## src/rtl/counter_pkg.sv

```systemverilog
// rtl/counter_pkg.sv - shared types and defaults for the timing-fabric counters
package counter_pkg;

  typedef enum logic [1:0] {
    IDLE   = 2'd0,
    RUN    = 2'd1,
    PAUSED = 2'd2
  } state_t;

  localparam int COUNT_W_DEFAULT = 4;

endpackage

```

## src/rtl/countdown_timer.sv

```systemverilog
// rtl/countdown_timer.sv - loadable down-counter with start/done handshake, pause and auto-reload
module countdown_timer
  import counter_pkg::*;
#(
  parameter int WIDTH = COUNT_W_DEFAULT
) (
  input  logic             clk,
  input  logic             reset,
  input  logic             load,
  input  logic [WIDTH-1:0] load_data,
  input  logic             start,
  input  logic             pause,
  input  logic             auto_reload,
  output logic [WIDTH-1:0] count,
  output logic             busy,
  output logic             done
);

  state_t           state, state_n;
  logic [WIDTH-1:0] reload, reload_n;
  logic [WIDTH-1:0] count_n;
  logic             done_n;

  always_ff @(posedge clk) begin
    if (reset) begin
      state  <= IDLE;
      reload <= '0;
      count  <= '0;
      done   <= 1'b0;
      busy   <= 1'b0;
    end else begin
      state  <= state_n;
      reload <= reload_n;
      count  <= count_n;
      done   <= done_n;
      busy   <= (state_n != IDLE);
    end
  end

  always_comb begin
    state_n  = state;
    reload_n = reload;
    count_n  = count;
    done_n   = 1'b0;
    if (load) begin
      reload_n = load_data;
      count_n  = load_data;
      state_n  = IDLE;
    end else begin
      unique case (state)
        IDLE: begin
          if (start) begin
            if (count != '0) state_n = RUN;
            // A held start on an empty timer must not stretch done past one cycle.
            else if (!done)  done_n  = 1'b1;
          end
        end
        RUN: begin
          if (pause) begin
            state_n = PAUSED;
          end else if (count > WIDTH'(1)) begin
            count_n = count - WIDTH'(1);
          end else if (count == WIDTH'(1)) begin
            count_n = '0;
            done_n  = 1'b1;
          end else if (auto_reload && reload != '0) begin
            count_n = reload;
          end else begin
            state_n = IDLE;
          end
        end
        PAUSED: begin
          if (!pause) state_n = RUN;
        end
        default: state_n = IDLE;
      endcase
    end
  end

endmodule

```

## config.mk

```make
export PLATFORM = ihp-sg13g2
export DESIGN_NAME = countdown_timer
export DESIGN_NICKNAME = d
export VERILOG_FILES = /design/src/rtl/counter_pkg.sv /design/src/rtl/countdown_timer.sv
export SDC_FILE = /design/constraint.sdc
export NUM_CORES = 1
export LEC_CHECK = 0
export BUFFER_PORTS_ARGS = -buffer_cell sg13g2_buf_2
export CAP_MARGIN = 25
export CORE_AREA = 18 18 81 84
export CTS_CLUSTER_DIAMETER = 200
export DETAILED_ROUTE_END_ITERATION = 7
export DIE_AREA = 0 0 99 102
export PLACE_DENSITY_LB_ADDON = 0.3
export SYNTH_ARGS = -nofsm -noshare
export SYNTH_HDL_FRONTEND = slang
export SYNTH_SLANG_ARGS = --single-unit
```

## constraint.sdc

```tcl
create_clock -name clk -period 1.05 [get_ports clk]
set_input_delay 0.105 -clock clk [delete_from_list [all_inputs] [get_ports clk]]
set_output_delay 0.105 -clock clk [all_outputs]
set_load 0.005 [all_outputs]
```

==> results of run 1 <==
==> final timing paths <==
path / start / endpoint / slack, ns / cells past startpoint
setup reg to reg: count[2] / count[1] / 0.11 / 4
hold / removal: reset / reload[3] / 0.1 / 2
setup / recovery: count[2] / count[1] / 0.11 / 4
hold reg to reg: reload[3] / reload[3] / 0.33 / 2
==> layer usage <==
layer,GRT usage (%),vias up,wire [um],part of all wire [%]
Metal4,0,0,28,1.2
Metal5,0,-,0,0
Metal3,5.35,6,1040,44
Metal1,-,345,-,-
Metal2,8.89,264,1280,55
==> layout by cell type (no fill, tap or decap), drive strengths merged, types with 5 or more instances in the layout <==
| cell | Yosys | routed |
|---|---|---|
| dfrbpq | 12 | 12 |
| nor2b | 7 | 7 |
| buf | 3 | 23 |
| inv | 5 | 5 |
| tiehi | 1 | 12 |
| a21oi | 12 | 12 |
| nand2 | 5 | 5 |
==> cells by family (layout without fill, tap and decap cells) <==
kind of cell    Yosys count  in the layout  synth area share [%]
buf+inv                   8             28                  4.37
mux                       4              4                  5.64
other cells               1             12                 0.564
simple gates             36             36                  27.2
flops                    12             12                  45.7
compound gates           19             19                  15.4
xor+xnor                  1              1                  1.13
==> cell type report <==
| class | count | area (um^2) |
|---|---|---|
| inverter | 5 | 27.2 |
| fill | 271 | 2470 |
| multi-input combinational | 60 | 635 |
| timing repair buffer | 20 | 172 |
| sequential | 12 | 588 |
| tie | 12 | 87.1 |
| clock buffer | 3 | 27.2 |
==> sequential cells by signal, indices dropped and copies added, names as in the netlist <==
| signal | cells |
|---|---|
| reload | 4 |
| count | 4 |
| busy | 1 |
| done | 1 |
| state | 2 |
==> metrics by stage <==
step	cells	setup WS, ns	cell area, um^2
final	112	0.112	1540
after global routing	112	0.0245	1540
after CTS	112	0.103	1540
after detailed placement	109	0.132	1510
after global placement	109	0.154	1510
after floorplan	92	0.201	1370
==> power by group through the flow <==
| stage | clock network (mW) | registers, mW | logic, mW |
|---|---|---|---|
| final | 0.146 | 0.682 | 0.169 |
| after global routing | 0.179 | 0.684 | 0.191 |
| after CTS | 0.156 | 0.682 | 0.171 |
| after detailed placement | 0 | 0.695 | 0.171 |
| after global placement | 0 | 0.693 | 0.170 |
| after floorplan | 0 | 0.688 | 0.117 |
==> results.sh, run 1 <==
export IMPL_path_delay_family="simple AND/OR/NAND/NOR gates"
export IMPL_status="completed"
export IMPL_die_w_um=99
export IMPL_p_per_area_nw_per_um2=649
export IMPL_setup_viol=0
export IMPL_totalWireLength_um=2350
export IMPL_p_switching_mw=0.194
export IMPL_clock_root_buffer="buf_2"
export IMPL_cpPeakStageDelay_ns=0.25
export IMPL_place_hpwl_um=1920
export IMPL_cts_setup_buffers=0
export IMPL_path_clk_slew_ns=0.07
export IMPL_arrival_ns=0.99
export IMPL_synth_top_area_share_pct=45.7
export IMPL_area_growth_pct=19.5
export IMPL_drv_fanout=0
export IMPL_ios=16
export IMPL_cpMaxStageDelayCell="dfrbpq_1"
export IMPL_nWellTaps=0
export IMPL_numCtsBuffers=3
export IMPL_ys_flop_type="dfrbpq_1"
export IMPL_die_area_um2=10100
export IMPL_required_ns=1.10
export IMPL_overflow=0
export IMPL_yosysWarnings=1
export IMPL_seq_power_share_pct=68.4
export IMPL_vias=615
export IMPL_cp_num_buf_inv=0
export IMPL_syn_area_um2=1290
export IMPL_holdWs_ns=0.0995
export IMPL_vias_per_cell=5.49
export IMPL_maxSlewViolCount=0
export IMPL_drv_cap=0
export IMPL_globalRouteTotalUtil_pct=3.47
export IMPL_slew_headroom_pct=92.8
export IMPL_peakVddDrop_mv=4.24
export IMPL_p_comb_share_pct=17.0
export IMPL_wl_per_cell_um=20.9
export IMPL_cts_tree="done"
export IMPL_core_area_um2=4010
export IMPL_power_frac_clock_pct=14.6
export IMPL_postSynthCellCount=81
export IMPL_ys_ff_latch=12
export IMPL_insertion_delay_ns=0.16
export IMPL_grt_pass1_vias=634
export IMPL_fin_nets=124
export IMPL_hp_class="input pin to flop"
export IMPL_synth_commonest_cells="dfrbpq_1, a21oi_1, nor2b_1"
export IMPL_hold_viol=0
export IMPL_yosys_area_top_type="dfrbpq_1"
export IMPL_tns_ns=0
export IMPL_max_freq_mhz=1070
export IMPL_post_route_period_util_pct=89.3
export IMPL_drtAntennaViolNets=0
export IMPL_grt_pass1_wl_um=3780
export IMPL_drive_gt1_share_pct=20.5
export IMPL_seq_area_frac_synth_pct=45.7
export IMPL_p_int_mw=0.803
export IMPL_p_leak_nw=158
export IMPL_gp_congestion=0.461
export IMPL_cts_hold_buf=0
export IMPL_cts_htree_levels=1
export IMPL_crit_type="flop to flop"
export IMPL_rsz0062_at_grt="false"
export IMPL_drtIter0Drc=59
export IMPL_synth_area_top_cells="dfrbpq_1, a21oi_1, mux2_1"
export IMPL_worst_slew_pin_slew_ns=0.181
export IMPL_p_total_mw=0.997
export IMPL_skew_ns=0.00562
export IMPL_yosysMostFrequentCell="dfrbpq_1"
export IMPL_yosysUniqueCellTypes=27
export IMPL_endpoint_kind="flop"
export IMPL_cts_sinks=12
export IMPL_dieHeight_um=102
export IMPL_antenna_found_initial=0
export IMPL_syn_area_per_cell_um2=15.9
export IMPL_start_util_pct=32.1
export IMPL_port_buffers=15
export IMPL_worstPathMaxFanout=8
export IMPL_cts_buffer_depth=2
export IMPL_fp_row_count=17
export IMPL_cp_cell_sequence="or4_1 -> nor2_2 -> a21oi_2 -> mux2_1"
export IMPL_cp_start_kind="flop"
export IMPL_final_util_pct=38.3
export IMPL_drc=0
export IMPL_switching_share_pct=19.5
export IMPL_finalCriticalPeriod_ns=0.938
export IMPL_post_cts_resized=0
export IMPL_num_antenna_cells=0
export IMPL_drt_first_pass_iters=4
export IMPL_grt_max_degree=9
(Power assumes the default switching activity.)
==> inputs of run 2 (changes only) <==
Settings changed: ABC_AREA set to 1.
==> results.sh, run 2 <==
export IMPL_antenna_found_initial=0
export IMPL_fp_row_count=17
export IMPL_cpMostUsedCell="nand2_2"
export IMPL_cts_htree_levels=1
export IMPL_p_per_area_nw_per_um2=622
export IMPL_hold_viol=0
export IMPL_cpPeakStageDelay_ns=0.22
export IMPL_maxSlewViolCount=0
export IMPL_cp_cell_sequence="nor2_2 -> nand2_2 -> inv_2 -> nand2_2 -> nand2_2 -> nand2_2 -> nand2_1 -> nand2_2 -> nor2b_2"
export IMPL_insertion_delay_ns=0.17
export IMPL_p_leak_nw=155
export IMPL_num_antenna_cells=0
export IMPL_cts_hold_buf=0
export IMPL_fill_cells=287
export IMPL_p_switching_mw=0.185
export IMPL_cts_buffer_depth=2
export IMPL_final_cell_mix="nand2_1, buf_2, tiehi"
export IMPL_yosysWarnings=1
export IMPL_hp_class="input pin to flop"
export IMPL_fin_ws_ns=0.0921
export IMPL_path_clk_slew_ns=0.07
export IMPL_required_ns=1.11
export IMPL_seq_power_share_pct=69.3
export IMPL_endpoint_kind="flop"
export IMPL_drtIter0Drc=53
export IMPL_nWellTaps=0
export IMPL_crit_type="flop to flop"
export IMPL_ys_flop_type="dfrbpq_1"
export IMPL_syn_area_um2=1290
export IMPL_grt_max_degree=8
export IMPL_synth_top_area_share_pct=45.6
export IMPL_arrival_ns=1.01
export IMPL_drv_fanout=0
export IMPL_core_area_um2=4010
export IMPL_wl_per_cell_um=18.8
export IMPL_synth_commonest_cells="nand2_1, dfrbpq_1, inv_1"
export IMPL_ys_ff_latch=12
export IMPL_yosys_area_top_type="dfrbpq_1"
export IMPL_drv_cap=0
export IMPL_ios=16
export IMPL_fin_nets=134
export IMPL_die_area_um2=10100
export IMPL_yosysUniqueCellTypes=21
export IMPL_dieHeight_um=102
export IMPL_tns_ns=0
export IMPL_start_util_pct=32.2
export IMPL_gp_congestion=0.470
export IMPL_rsz0062_at_grt="false"
export IMPL_hold_depth=2
export IMPL_clock_root_buffer="buf_2"
export IMPL_synth_area_top_cells="dfrbpq_1, nand2_1, a21oi_1"
export IMPL_ff2ff_path_depth=9
export IMPL_p_comb_share_pct=15.4
export IMPL_final_util_pct=38.2
export IMPL_yosysMostFrequentCell="nand2_1"
export IMPL_place_hpwl_um=1930
export IMPL_port_buffers=15
export IMPL_area_growth_pct=18.8
export IMPL_p_int_mw=0.769
export IMPL_finalCriticalPeriod_ns=0.958
export IMPL_drc=0
export IMPL_seq_area_frac_synth_pct=45.6
export IMPL_grt_pass1_vias=621
export IMPL_switching_share_pct=19.4
export IMPL_slew_headroom_pct=94.0
export IMPL_skew_ns=0.00735
export IMPL_top_regs="count (4), reload (4), state (2)"
export IMPL_drive_gt1_share_pct=27.0
export IMPL_regToRegSetupSlack_ns=0.09
export IMPL_totalWireLength_um=2300
export IMPL_rr_startpoint="count[1]"
export IMPL_vias=605
export IMPL_worst_slew_pin_slew_ns=0.150
export IMPL_globalRouteTotalUtil_pct=3.53
export IMPL_syn_area_per_cell_um2=13.9
export IMPL_vias_per_cell=4.96
export IMPL_cts_sinks=12
export IMPL_drtAntennaViolNets=0
export IMPL_holdCritStartpoint="reset"
export IMPL_cp_start_kind="flop"
export IMPL_drt_first_pass_iters=4
export IMPL_power_frac_clock_pct=15.3
export IMPL_overflow=0
export IMPL_die_w_um=99
export IMPL_reg2reg_to="count[1]"
export IMPL_pre_cts_ws_ns=0.107
export IMPL_postSynthCellCount=93
export IMPL_setup_viol=0
export IMPL_cpMaxStageDelayCell="dfrbpq_2"
export IMPL_numCtsBuffers=3
export IMPL_cts_tree="done"
export IMPL_max_freq_mhz=1040
export IMPL_hold_path_end="reload[1]"
export IMPL_worstPathMaxFanout=6
export IMPL_post_route_period_util_pct=91.2
export IMPL_peakVddDrop_mv=2.54
export IMPL_grt_pass1_wl_um=3750
export IMPL_status="completed"
-- run 2: power by group through the flow --
| stage | registers (mW) | logic (mW) | clock network [mW] |
|---|---|---|---|
| finish | 0.660 | 0.147 | 0.146 |
| floorplan | 0.668 | 0.101 | 0 |
| CTS | 0.659 | 0.147 | 0.153 |
| global placement | 0.670 | 0.143 | 0 |
| global route | 0.661 | 0.164 | 0.168 |
| detailed placement | 0.671 | 0.146 | 0 |
-- run 2: cell families after synthesis --
family | after synthesis | share of synthesized area (%)
simple gates | 50 | 34.9
compound gates | 14 | 10.1
buf+inv | 14 | 6.61
xor+xnor | 2 | 2.25
flops | 12 | 45.6
other cells | 1 | 0.563
-- run 2: area by class of cell --
type	count	area, um^2	share of cell area [%]
multi-input combinational	66	610	39.8
sequential	12	590	38.5
timing repair buffer	16	143	9.35
tie	12	87.1	5.68
inverter	13	76.2	4.97
clock buffer	3	27.2	1.78
-- run 2: repair_timing --
action                                 CTS  global route
resized for setup                        0             1
endpoints found under the hold margin    0             0
setup endpoints to repair                0             1
setup buffers                            0             0
-- run 2: metrics by stage --
step                      std cells  instance area (um^2)  power, mW  hold slack (ns)
after floorplan                 104                  1370      0.769            0.158
after global placement          119                  1500      0.813            0.263
after detailed placement        119                  1500      0.817            0.269
after CTS                       122                  1530      0.959           0.0777
after global routing            122                  1530      0.993           0.0800
final                           122                  1530      0.953           0.0818
-- run 2: worst max path at each step --
stage,from,to,depth (start not counted)
global route,count[0],count[1],9
floorplan,count[1],count[2],8
CTS,count[1],count[1],9
global placement,count[1],count[1],9
detailed placement,count[1],count[1],9
finish,count[1],count[1],9
-- run 2: layer usage --
| metal | vias up | GRT usage, % | wire (um) | part of all wire, % |
|---|---|---|---|---|
| Metal5 | - | 0 | 0 | 0 |
| Metal4 | 0 | 0 | 88 | 3.8 |
| Metal1 | 350 | - | - | - |
| Metal2 | 243 | 9.87 | 1320 | 58 |
| Metal3 | 12 | 4.76 | 886 | 39 |
-- run 2: critical path: cells and delay by family (launching register included) --
kind | cells | cell delay (ns)
AND/OR/NAND/NOR | 8 | 0.56
buffers and inverters | 1 | 0.05
flip-flops | 1 | 0.22
